## config.mk

```make
export PLATFORM = ihp-sg13g2
export DESIGN_NAME = btn_conditioner
export DESIGN_NICKNAME = d
export VERILOG_FILES = /design/src/rtl/btn_conditioner.sv
export SDC_FILE = /design/constraint.sdc
export NUM_CORES = 1
export LEC_CHECK = 0
export BUFFER_PORTS_ARGS = -buffer_cell sg13g2_buf_2
export CORE_ASPECT_RATIO = 0.75
export CORE_MARGIN = 20
export CORE_UTILIZATION = 41
export DETAILED_ROUTE_END_ITERATION = 8
export SETUP_SLACK_MARGIN = 0.2
export SLEW_MARGIN = 40
export SYNTH_ARGS = -nofsm -noshare
export SYNTH_HDL_FRONTEND = slang
export SYNTH_SLANG_ARGS = --single-unit
```

## constraint.sdc

```tcl
create_clock -name clk -period 2 [get_ports clk]
set_clock_uncertainty 0.15 [all_clocks]
set_input_delay 0.2 -clock clk [delete_from_list [all_inputs] [get_ports clk]]
set_output_delay 0.2 -clock clk [all_outputs]
set_load 0.05 [all_outputs]
```

## src/rtl/btn_conditioner.sv

```systemverilog
// Push-button conditioner: 2-flop sync, press/release debounce, single-cycle command pulses.
// Optional hold-to-auto-repeat on inc/dec is enabled by defining BTN_AUTOREPEAT_EN.

module btn_channel #(
    parameter int unsigned DEBOUNCE_CYCLES = 1000000,
    parameter int unsigned REPEAT_DELAY    = 25000000,
    parameter int unsigned REPEAT_RATE     = 5000000,
    parameter int unsigned CNT_W           = 26,
    parameter bit          REPEAT_EN       = 1'b0
) (
    input  logic clk,
    input  logic rst,
    input  logic btn_i,
    input  logic opp_level_i,
    output logic pulse_o,
    output logic level_o
);
    typedef enum logic [2:0] {
        IDLE,
        PRESS_DB,
        HELD,
`ifdef BTN_AUTOREPEAT_EN
        REPEAT,
`endif
        RELEASE_DB
    } state_e;

    localparam logic [CNT_W-1:0] ONE     = CNT_W'(1);
    localparam logic [CNT_W-1:0] DB_LAST = CNT_W'(DEBOUNCE_CYCLES - 1);

    state_e           state_q;
    logic [CNT_W-1:0] cnt_q;
    logic [CNT_W-1:0] cnt_inc;
    logic [1:0]       sync_q;
    logic             pulse_q;
    logic             level_q;
    logic             sample;

    assign sample  = sync_q[1];
    assign cnt_inc = (&cnt_q) ? cnt_q : cnt_q + ONE;
    assign pulse_o = pulse_q;
    assign level_o = level_q;

`ifdef BTN_AUTOREPEAT_EN
    localparam logic [CNT_W-1:0] RD_LAST = CNT_W'(REPEAT_DELAY - 1);
    localparam logic [CNT_W-1:0] RR_LAST = CNT_W'(REPEAT_RATE - 1);
    logic from_rep_q;
`else
    logic unused_cfg;
    assign unused_cfg = ^{opp_level_i, REPEAT_EN, REPEAT_DELAY, REPEAT_RATE};
`endif

    always_ff @(posedge clk or posedge rst) begin
        if (rst) begin
            state_q    <= IDLE;
            cnt_q      <= '0;
            sync_q     <= '0;
            pulse_q    <= 1'b0;
            level_q    <= 1'b0;
`ifdef BTN_AUTOREPEAT_EN
            from_rep_q <= 1'b0;
`endif
        end else begin
            sync_q  <= {sync_q[0], btn_i};
            pulse_q <= 1'b0;
            case (state_q)
                IDLE: begin
                    if (sample) begin
                        state_q <= PRESS_DB;
                        cnt_q   <= ONE;
                    end
                end
                PRESS_DB: begin
                    if (!sample) begin
                        state_q <= IDLE;
                        cnt_q   <= '0;
                    end else if (cnt_q == DB_LAST) begin
                        state_q <= HELD;
                        pulse_q <= 1'b1;
                        level_q <= 1'b1;
                        cnt_q   <= '0;
                    end else begin
                        cnt_q <= cnt_inc;
                    end
                end
                HELD: begin
                    if (!sample) begin
                        state_q    <= RELEASE_DB;
                        cnt_q      <= ONE;
`ifdef BTN_AUTOREPEAT_EN
                        from_rep_q <= 1'b0;
                    end else if (REPEAT_EN && cnt_q == RD_LAST) begin
                        // Opposite button down: park at terminal count until it lets go.
                        if (!opp_level_i) begin
                            state_q <= REPEAT;
                            pulse_q <= 1'b1;
                            cnt_q   <= '0;
                        end
`endif
                    end else begin
                        cnt_q <= cnt_inc;
                    end
                end
`ifdef BTN_AUTOREPEAT_EN
                REPEAT: begin
                    if (!sample) begin
                        state_q    <= RELEASE_DB;
                        cnt_q      <= ONE;
                        from_rep_q <= 1'b1;
                    end else if (cnt_q == RR_LAST) begin
                        if (!opp_level_i) begin
                            pulse_q <= 1'b1;
                            cnt_q   <= '0;
                        end
                    end else begin
                        cnt_q <= cnt_inc;
                    end
                end
`endif
                RELEASE_DB: begin
                    if (sample) begin
`ifdef BTN_AUTOREPEAT_EN
                        state_q <= from_rep_q ? REPEAT : HELD;
`else
                        state_q <= HELD;
`endif
                        cnt_q   <= '0;
                    end else if (cnt_q == DB_LAST) begin
                        state_q <= IDLE;
                        level_q <= 1'b0;
                        cnt_q   <= '0;
                    end else begin
                        cnt_q <= cnt_inc;
                    end
                end
                default: begin
                    state_q <= IDLE;
                    cnt_q   <= '0;
                end
            endcase
        end
    end
endmodule

module btn_conditioner #(
    parameter int unsigned DEBOUNCE_CYCLES = 1000000,
    parameter int unsigned REPEAT_DELAY    = 25000000,
    parameter int unsigned REPEAT_RATE     = 5000000,
    parameter int unsigned CNT_W           = 26
) (
    input  logic clk,
    input  logic rst,
    input  logic btn_dec,
    input  logic btn_start,
    input  logic btn_inc,
    output logic dec_pulse,
    output logic start_pulse,
    output logic inc_pulse,
    output logic dec_level,
    output logic start_level,
    output logic inc_level
);
    // Channel order: 0 = dec, 1 = start, 2 = inc.
    localparam logic [2:0] REP_MASK = 3'b101;

    logic [2:0] btn_w, pulse_w, level_w, opp_w;

    assign btn_w = {btn_inc, btn_start, btn_dec};
    assign opp_w = {level_w[0], 1'b0, level_w[2]};

    for (genvar i = 0; i < 3; i++) begin : g_ch
        btn_channel #(
            .DEBOUNCE_CYCLES(DEBOUNCE_CYCLES),
            .REPEAT_DELAY   (REPEAT_DELAY),
            .REPEAT_RATE    (REPEAT_RATE),
            .CNT_W          (CNT_W),
            .REPEAT_EN      (REP_MASK[i])
        ) u_ch (
            .clk        (clk),
            .rst        (rst),
            .btn_i      (btn_w[i]),
            .opp_level_i(opp_w[i]),
            .pulse_o    (pulse_w[i]),
            .level_o    (level_w[i])
        );
    end

    // Simultaneous inc and dec cancel each other; start is never masked.
    assign dec_pulse   = pulse_w[0] & ~pulse_w[2];
    assign inc_pulse   = pulse_w[2] & ~pulse_w[0];
    assign start_pulse = pulse_w[1];
    assign dec_level   = level_w[0];
    assign start_level = level_w[1];
    assign inc_level   = level_w[2];
endmodule

```

==> reports/metrics.cfg, run 1 <==
[timing]
drv_fanout = 1
finalHoldViolations = 0
finalMaxSlewViolations = 0
relSlewSlack_pct = 79.96
setup_violations = 0
rsz0062_at_grt = yes
worstMarginPinSlew_ns = 0.5024
max_freq_ghz = 0.5887
timing.hold.ws_ns = 0.01413
finalCritPeriodShare_pct = 84.93
timing.setup.tns_ns = 0
finalCriticalPeriod_ns = 1.699

[layout]
n_fill_cell = 1451
seq_area_sq_mm = 0.004703
final_nets = 781
fin_util_pct = 46.72
drive_gt1_share_pct = 5.426
finalInstanceArea_sq_mm = 0.01136
num_antenna_cells = 0
multiInputGateArea_sq_mm = 0.004932
area_delta_synth_final_pct = 8.846

[grt]
grt_pass1_vias = 5208
track_usage_pct = 6.530
antenna_found_initial = 0
overflow = 0
grt_pass1_wl_mm = 31.49
grt_max_degree = 17

[clocking]
clkTransAtPathRegs_ns = 0.03
clock_latency_ns = 0.30
cts_tree = done
cts-root-buf = buf_8
cts-htree-levels = 4
cts_buffer_depth = 2
cts_sinks = 96
cts_made_buffers = 17

[logic_synthesis]
yosys-top-cells-count = o21ai_1 (108), dfrbpq_1 (96), a21oi_1 (72)
synth_most_common_cell = o21ai_1
synth_top_area_share_pct = 45.05
synth-seq-cells = 96
ys_dominant_reg_cell = dfrbpq_1
yosys.area.top_type = dfrbpq_1
avgSynthCellArea_sq_um = 14.22
synth-seq-area-share_pct = 45.05
synth_nets = 739
synth_warnings = 1
netlist_area_sq_mm = 0.01044
synthDistinctLibCells = 30
synthesis.instances = 734
synthTopCellsByArea = dfrbpq_1 (45%), o21ai_1 (9.4%), a21oi_1 (6.3%)

[power]
ir_drop_uv = 10170
p_leak_nw = 863.7
finalPower_mw = 4.572
p_per_area_mw_per_mm2 = 402.3

[floorplanning]
row_count = 35
io_pins = 11
core_sq_mm = 0.02432
tap_cells = 0
die_y_microns = 178.2
fp.dieW_microns = 224.3
initial_core_util_pct = 42.92
die_area_sq_mm = 0.03996

[placed_design]
place_area_sq_mm = 0.01047
hpwl_mm = 14.10
port_buffers = 10
routabilityCongestion = 0.4708

[critical_path]
setup.worst_path.start = g_ch[0].u_ch.cnt_q[0]
crit_family = simple AND/OR/NAND/NOR gates
path_buf_inv = 1
cp_slowest_cell = nor4_1
critPathKind = reg -> reg
reg2reg_from = g_ch[0].u_ch.cnt_q[0]
critPathRequiredTime_ns = 2.02
slowest_delay_ns = 0.31
arrival_ns = 1.72
start_kind = flip-flop
worstPathMaxFanout = 8
path_cells = and4_1 > nand3_1 > buf_1 > nor4_1 > nand3b_1 > and2_1 > o21ai_1
critPathCaptureType = flip-flop

[routing]
wl_per_cell_microns = 24.63
dr.pass1.iters = 4
drt-metal2-wl_mm = 9.862
via_per_inst = 6.820
metal3_length_mm = 8.763
drc = 0
num_vias = 5279
metal4_length_microns = 434
drt_iter0_markers = 326
top_layer = Metal4
finalWirelength_mm = 19.06
ant_nets = 0

[status]
violations = fanout limit
status = complete, but fails checks

[job]
cap_viol_max_count = 0

[min_path]
hold_path_class = in -> async

-- worst paths after layout --
path                                           to  slack (ns)  cells after the start
max                        g_ch[0].u_ch.cnt_q[12]        0.30                      7
min                          g_ch[1].u_ch.pulse_o        0.01                      2
max reg2reg                g_ch[0].u_ch.cnt_q[12]        0.30                      7
min reg2reg                g_ch[1].u_ch.sync_q[1]        0.04                      0
max in group asynchronous   g_ch[2].u_ch.cnt_q[3]        1.15                      4
min in group clk           g_ch[1].u_ch.sync_q[1]        0.04                      0
-- where the power goes --
group | switching, mW | internal, mW
sequential | 0.0192 | 2.62
clock | 0.582 | 1.20
combinational | 0.107 | 0.0513
total | 0.708 | 3.86
-- cell type report --
| cell class | instances | area share, % |
|---|---|---|
| repair buffers | 85 | 5.972 |
| inverters | 55 | 2.650 |
| clock buffers | 17 | 6.594 |
| multi-input cells | 521 | 43.40 |
| flip-flops and latches | 96 | 41.39 |
-- layer usage --
metal | up-vias | GRT usage (%)
Metal1 | 2717 | -
Metal2 | 2438 | 16.23
Metal3 | 124 | 10.51
Metal4 | 0 | 0.07886
Metal5 | - | 0
-- timing repair --
| action | CTS | global route |
|---|---|---|
| endpoints found under the setup margin | 0 | 58 |
| gates resized for setup | 0 | 4 |
| hold endpoints to repair | 3 | 0 |
| setup buffers | 0 | 8 |
| hold buffers | 3 | 0 |
-- metrics by stage --
stage	setup WS (ns)	instances
final	0.3014	774
after global routing	0.1636	774
after CTS	0.2072	766
after detailed placement	0.2104	746
after global placement	0.2853	746
after floorplan	0.4911	734
-- cells by family after synthesis --
logic type	share of synthesized area (%)
AO/OA/AOI/OAI	19.29
XOR/XNOR	0.8342
buffers and inverters	7.977
flip-flops	45.05
AND/OR/NAND/NOR	26.85
-- layout by cell type (no fill, tap or decap), types with 3 or more instances in the layout --
master,n
nor3_1,20
nand2b_1,7
nor4_2,3
a21oi_1,71
xor2_1,4
buf_1,66
buf_16,16
and2_1,17
or3_1,6
or2_1,8
dlygate4sd3_1,3
inv_1,54
a22oi_1,10
nor4_1,11
buf_2,15
and3_1,7
o21ai_1,108
nor2_1,53
nand3_1,36
and4_1,13
nor2b_1,19
dfrbpq_1,96
a21o_1,18
nand2_1,60
nand4_1,35
nand3b_1,6
-- flip-flops by register name, summed over array words and instances (netlist names) --
name               count
g_ch.u_ch.state_q      6
g_ch.u_ch.pulse_o      3
g_ch.u_ch.sync_q       6
g_ch.u_ch.level_o      3
g_ch.u_ch.cnt_q       78
Power figures use the tool's default switching activity.
==> inputs of run 2 (changes only) <==
==> constraint.sdc (replaced) <==
create_clock -name clk -period 1.5 [get_ports clk]
set_clock_uncertainty 0.15 [all_clocks]
set_input_delay 0.15 -clock clk [delete_from_list [all_inputs] [get_ports clk]]
set_output_delay 0.15 -clock clk [all_outputs]
set_load 0.05 [all_outputs]
==> run 2 against run 1 <==
The run still ends with fanout limit unresolved. Final cell count increased by 22%. Sequential power increased by 33%. Worst hold slack improved by 0.027 ns. Critical endpoint is now g_ch[2].u_ch.cnt_q[7]. Largest cell class unchanged. Highest routed layer unchanged.
==> reports/metrics.cfg, run 2 (same netlist as run 1, synthesis figures left out) <==
[grt]
antenna_found_initial = 0
track_usage_pct = 7.397
grt_pass1_vias = 5772
grt_max_degree = 17
grt_pass1_wl_mm = 35.68
overflow = 0

[critical_path]
rr_worst_depth = 8
critPathRequiredTime_ns = 1.51
reg2reg_from = g_ch[2].u_ch.cnt_q[7]
critPathKind = reg -> reg
rrSetupSlack_ns = 0.006
reg2reg_to = g_ch[2].u_ch.cnt_q[7]
worstPathMaxFanout = 5
critPathCaptureType = flip-flop
arrival_ns = 1.50
start_kind = flip-flop

[timing]
finalCritPeriodShare_pct = 99.58
finalHoldViolations = 0
setup_ws_ns = 0.006253
timing.hold.ws_ns = 0.04087
max_freq_ghz = 0.6695
finalMaxSlewViolations = 0
timing.setup.tns_ns = 0
rsz0062_at_grt = yes
relSlewSlack_pct = 87.08
worstMarginPinSlew_ns = 0.3240
setup_violations = 0
finalCriticalPeriod_ns = 1.494
drv_fanout = 1

[routing]
num_vias = 6092
dr.pass1.iters = 4
metal3_length_mm = 9.830
finalWirelength_mm = 22.64
ant_nets = 0
drt_iter0_markers = 403
drt-metal2-wl_mm = 11.65
drc = 0
wl_per_cell_microns = 24.06
via_per_inst = 6.474
metal4_length_mm = 1.160

[clocking]
cts-htree-levels = 4
cts-root-buf = buf_8
cts_sinks = 96
clock_latency_ns = 0.30
cts_buffer_depth = 2
cts_made_buffers = 17
clkTransAtPathRegs_ns = 0.03
cts_tree = done

[placed_design]
routabilityCongestion = 0.4793
hpwl_mm = 15.15
dpl.cell_count = 812
post-place-ws_ns = -0.05329
place_area_sq_mm = 0.01107
port_buffers = 10

[layout]
final_nets = 935
top_regs = g_ch.u_ch.cnt_q: 78 flops, g_ch.u_ch.state_q: 6 flops, g_ch.u_ch.sync_q: 6 flops
instances_no_fill = 941
finalInstanceArea_sq_mm = 0.01366
drive_gt1_share_pct = 24.44
final_cell_mix = buf_1 (154), o21ai_1 (108), dfrbpq_1 (70)
largest_register_ff_count = 78
n_fill_cell = 1308
final_common_cell = buf_1
top_register = g_ch.u_ch.cnt_q
fin_util_pct = 56.17
num_antenna_cells = 0
area_delta_synth_final_pct = 30.87

[floorplanning]
row_count = 35
tap_cells = 0
die_area_sq_mm = 0.03996
core_sq_mm = 0.02432
io_pins = 11
die_y_microns = 178.2
fp.dieW_microns = 224.3
initial_core_util_pct = 42.92

[status]
violations = fanout limit
status = complete, but fails checks

[min_path]
hp-start = g_ch[2].u_ch.sync_q[0]
hold-path-endpoint = g_ch[2].u_ch.sync_q[1]
holdPathStages = 0
hold_path_class = reg -> reg

[power]
p_leak_nw = 764.0
ir_drop_uv = 5392
p_per_area_mw_per_mm2 = 460.2
finalPower_mw = 6.288

[job]
cap_viol_max_count = 0

## run 2: cell count changes in the layout (fill, tap and decap cells not counted), moves of 23 or more
cell / before / now
buf_2: 15 / 62
buf_1: 66 / 154
buf_8: 1 / 25
dfrbpq_2: 0 / 26
a21oi_2: 2 / 25
dfrbpq_1: 96 / 70
a21oi_1: 71 / 48
## run 2: final cells by class
cell class,count,area [sq um],share of cell area [%]
Multi-Input combinational cell,521,5367,39.28
Timing Repair Buffer,239,2395,17.53
Inverter,55,306.6,2.244
Clock buffer,30,843.7,6.175
Sequential cell,96,4750,34.77
## run 2: critical path: stages (launching register included)
cell	delay, ns
dfrbpq_2	0.20
and4_1	0.17
nand4_1	0.20
nor3_2	0.16
nor2b_2	0.18
buf_2	0.11
buf_8	0.07
o21ai_1	0.06
o21ai_1	0.06
## run 2: how the worst max path moves through the flow
stage                     slack (ns)                   start  cells past startpoint                      to
final                          0.006   g_ch[2].u_ch.cnt_q[7]                      8   g_ch[2].u_ch.cnt_q[7]
after global routing           -0.07   g_ch[0].u_ch.cnt_q[1]                      8  g_ch[0].u_ch.cnt_q[11]
after CTS                       0.04   g_ch[0].u_ch.cnt_q[2]                      9  g_ch[0].u_ch.cnt_q[24]
after detailed placement       -0.05   g_ch[0].u_ch.cnt_q[3]                      7  g_ch[0].u_ch.cnt_q[18]
after global placement         -0.05   g_ch[0].u_ch.cnt_q[3]                      7  g_ch[0].u_ch.cnt_q[17]
after floorplan                 0.05  g_ch[0].u_ch.cnt_q[16]                     11  g_ch[0].u_ch.cnt_q[11]
## run 2: report_power, final
group / internal, mW / switching, mW
clock network: 1.69 / 0.805
registers: 3.49 / 0.0148
logic: 0.107 / 0.174
total: 5.29 / 0.994
## run 2: what timing repair did
| item | 4_1_cts | 5_1_grt |
|---|---|---|
| resized for setup | 105 | 81 |
| hold buffers | 4 | 0 |
| endpoints found under the hold margin | 4 | 0 |
| gates cloned | 0 | 0 |
| endpoints found under the setup margin | 88 | 90 |
| setup buffers | 65 | 30 |
| pin swaps | 64 | 67 |
## run 2: per-layer routing
metal	up-vias	GRT usage (%)	part of all wire (%)
Metal2	2801	18.85	51
Metal5	-	0	0
Metal4	0	0.04507	5.1
Metal3	249	11.60	43
Metal1	3042	-	-
==> inputs of run 3 (changes only) <==
--- a/config.mk
+++ b/config.mk
@@ -5,6 +5,7 @@
 export SDC_FILE = /design/constraint.sdc
 export NUM_CORES = 1
 export LEC_CHECK = 0
+export ABC_AREA = 1
 export BUFFER_PORTS_ARGS = -buffer_cell sg13g2_buf_2
 export CORE_ASPECT_RATIO = 0.75
 export CORE_MARGIN = 20
==> constraint.sdc (replaced) <==
create_clock -name clk -period 1.7 [get_ports clk]
set_clock_uncertainty 0.15 [all_clocks]
set_input_delay 0.17 -clock clk [delete_from_list [all_inputs] [get_ports clk]]
set_output_delay 0.17 -clock clk [all_outputs]
set_load 0.05 [all_outputs]
==> run 3 against run 2 <==
Sequential cell count stayed put. Non-clock buffer count is 38 lower. Global-route usage is 0.87 points lower. Critical path type unchanged. Die area is 2.0% lower. Register-to-register slack worse by 0.27 ns. The flow finishes with violations (fanout limit, setup timing).
==> reports/metrics.cfg, run 3 <==
[critical_path]
worstPathMaxFanout = 2
rrSetupSlack_ns = -0.26
reg2reg_to = g_ch[2].u_ch.cnt_q[9]
reg2reg_from = g_ch[2].u_ch.cnt_q[2]
path_cells = nand3_1 > nor2_2 > nand2_2 > nor2_2 > nand2_2 > nor2_2 > nand2_2 > buf_1 > buf_1 > buf_2 > buf_1 > buf_1 > buf_1 > buf_1 > buf_1 > buf_1 > buf_1 > xnor2_1 > o21ai_1 > o21ai_1
critPathCaptureType = flip-flop
critPathKind = reg -> reg
critPathRequiredTime_ns = 1.73
cp_slowest_cell = dfrbpq_1
start_kind = flip-flop
slowest_delay_ns = 0.18
arrival_ns = 1.99
rr_worst_depth = 20
path_common_cell = buf_1

[routing]
num_vias = 5276
finalWirelength_mm = 19.23
ant_nets = 0
drc = 0
drt_iter0_markers = 215
wl_per_cell_microns = 20.54
via_per_inst = 5.637
dr.pass1.iters = 4

[placed_design]
post-place-ws_ns = -0.2265
routabilityCongestion = 0.4697
port_buffers = 10
hpwl_mm = 12.95

[floorplanning]
tap_cells = 0
io_pins = 11
die_area_sq_mm = 0.03916
die_y_microns = 176.5
initial_core_util_pct = 42.40
fp.dieW_microns = 221.9
core_sq_mm = 0.02400
row_count = 35

[min_path]
hp-start = g_ch[1].u_ch.sync_q[0]
hold_path_class = reg -> reg
hold-path-endpoint = g_ch[1].u_ch.sync_q[1]
holdPathStages = 0

[clocking]
cts_sinks = 96
clkTransAtPathRegs_ns = 0.03
cts_made_buffers = 17
clock_latency_ns = 0.30
cts-root-buf = buf_8
cts-htree-levels = 4
cts_tree = done
cts_buffer_depth = 2

[job]
cap_viol_max_count = 0

[logic_synthesis]
synth_warnings = 1
synthDistinctLibCells = 29
yosys.area.top_type = dfrbpq_1
synth_top_area_share_pct = 46.20
avgSynthCellArea_sq_um = 14.00
synthTopCellsByArea = dfrbpq_1 (46%), nand2_1 (14%), o21ai_1 (6.2%)
yosys-top-cells-count = nand2_1 (200), dfrbpq_1 (96), inv_1 (96)
synth-seq-cells = 96
synth_nets = 732
synth-seq-area-share_pct = 46.20
netlist_area_sq_mm = 0.01018
ys_dominant_reg_cell = dfrbpq_1
synthesis.instances = 727
synth_most_common_cell = nand2_1

[layout]
final_nets = 928
top_regs = g_ch.u_ch.cnt_q: 78 flops, g_ch.u_ch.state_q: 6 flops, g_ch.u_ch.sync_q: 6 flops
area_delta_synth_final_pct = 31.30
final_common_cell = buf_1
top_register = g_ch.u_ch.cnt_q
n_fill_cell = 1287
largest_register_ff_count = 78
final_cell_mix = buf_1 (154), nand2_2 (119), nand2_1 (111)
num_antenna_cells = 0
drive_gt1_share_pct = 27.46

[status]
violations = fanout limit, setup timing
status = complete, but fails checks

[timing]
finalCriticalPeriod_ns = 1.963
setup_violations = 81
finalHoldViolations = 0
max_freq_ghz = 0.5094
rsz0062_at_grt = yes
worstMarginPinSlew_ns = 0.2972
relSlewSlack_pct = 88.15
finalCritPeriodShare_pct = 115.5
setup_ws_ns = -0.2631
finalMaxSlewViolations = 0
drv_fanout = 1
timing.hold.ws_ns = 0.04240

[power]
switching_power_mw = 0.8645
clockPowerShare_pct = 40.0
combPwrFrac_pct = 3.9
p_leak_nw = 765.2
finalPower_mw = 5.543
seq_power_share_pct = 56.1
p_per_area_mw_per_mm2 = 414.7
p_sw_share_pct = 15.60
intPower_mw = 4.678
ir_drop_uv = 10710

[grt]
overflow = 0
grt_pass1_vias = 5299
grt_max_degree = 17
track_usage_pct = 6.523
antenna_found_initial = 0
grt_pass1_wl_mm = 30.90

-- run 3: cell count changes in the layout (fill, tap and decap cells not counted), sizes merged, moves of 11 or more --
cell	change
and2	-16
buf	-36
a21o	-16
inv	+43
a21oi	-51
nand4	-14
nand2	+169
nor2	-11
and4	-13
xnor2	+36
o21ai	-38
nor2b	-11
nand3	-12
-- run 3: power by group through the flow --
stage	clock [mW]	sequential [mW]	combinational, mW
2_1_floorplan	0	3.14	0.112
3_3_place_gp	0	3.14	0.178
3_5_place_dp	0	3.14	0.186
4_1_cts	2.25	3.11	0.205
5_1_grt	2.35	3.11	0.239
6_report	2.22	3.11	0.215
-- run 3: critical path: cells and delay by family (launching register included) --
family,cells,cell delay (ns)
AOI/OAI and AO/OA,2,0.15
xor gates and xnor gates,1,0.09
buffers and inverters,10,0.68
DFF,1,0.18
and+or+nand+nor,7,0.59
-- run 3: worst max-delay path by stage --
stage | endpoint | from | slack (ns) | depth (start not counted)
finish | g_ch[2].u_ch.cnt_q[9] | g_ch[2].u_ch.cnt_q[2] | -0.26 | 20
global route | g_ch[2].u_ch.cnt_q[9] | g_ch[2].u_ch.cnt_q[2] | -0.43 | 20
CTS | g_ch[1].u_ch.cnt_q[10] | g_ch[1].u_ch.cnt_q[1] | -0.16 | 15
detailed placement | g_ch[1].u_ch.cnt_q[10] | g_ch[1].u_ch.cnt_q[2] | -0.23 | 14
global placement | g_ch[1].u_ch.cnt_q[2] | g_ch[1].u_ch.cnt_q[2] | -0.15 | 14
floorplan | g_ch[0].u_ch.cnt_q[6] | g_ch[0].u_ch.cnt_q[1] | -0.19 | 14
-- run 3: per-layer routing --
| metal | wire [microns] | up-vias | GRT usage, % | share of wire, % |
|---|---|---|---|---|
| Metal1 | - | 2806 | - | - |
| Metal2 | 10410 | 2350 | 16.16 | 54 |
| Metal3 | 8126 | 118 | 10.49 | 42 |
| Metal4 | 681 | 2 | 0.03383 | 3.5 |
| Metal5 | 8 | - | 0 | 0.042 |
-- run 3: cell type report --
type | count | area, sq um | share of cell area (%)
clock buffer | 32 | 858.2 | 6.421
inverter | 98 | 566.1 | 4.236
multi-input combinational | 509 | 5077 | 37.99
sequential | 96 | 4719 | 35.31
timing repair buffer | 201 | 2145 | 16.05
-- run 3: per-stage QoR --
stage | util [%] | setup TNS [ns] | cell area (sq um) | cells
finish | 55.68 | -13.08 | 13360 | 936
global route | 55.68 | -26.99 | 13360 | 936
CTS | 52.66 | -8.755 | 12640 | 910
detailed placement | 45.79 | -9.232 | 10990 | 823
global placement | 45.79 | -4.888 | 10990 | 823
floorplan | - | -9.322 | 10310 | 727
-- run 3: kinds of logic after synthesis --
logic type / after synthesis / synth area share (%)
flops: 96 / 46.20
xor+xnor: 42 / 5.989
simple gates: 371 / 30.52
compound gates: 96 / 8.983
buf+inv: 122 / 8.307
-- run 3: what timing repair did --
item                       in CTS  in global routing
cloned                          0                  0
hold endpoints to repair        5                  0
setup buffers                  51                 26
hold buffers                    4                  0
pin swaps                      15                 31
gates resized for setup        70                 85
setup endpoints to repair      81                 88
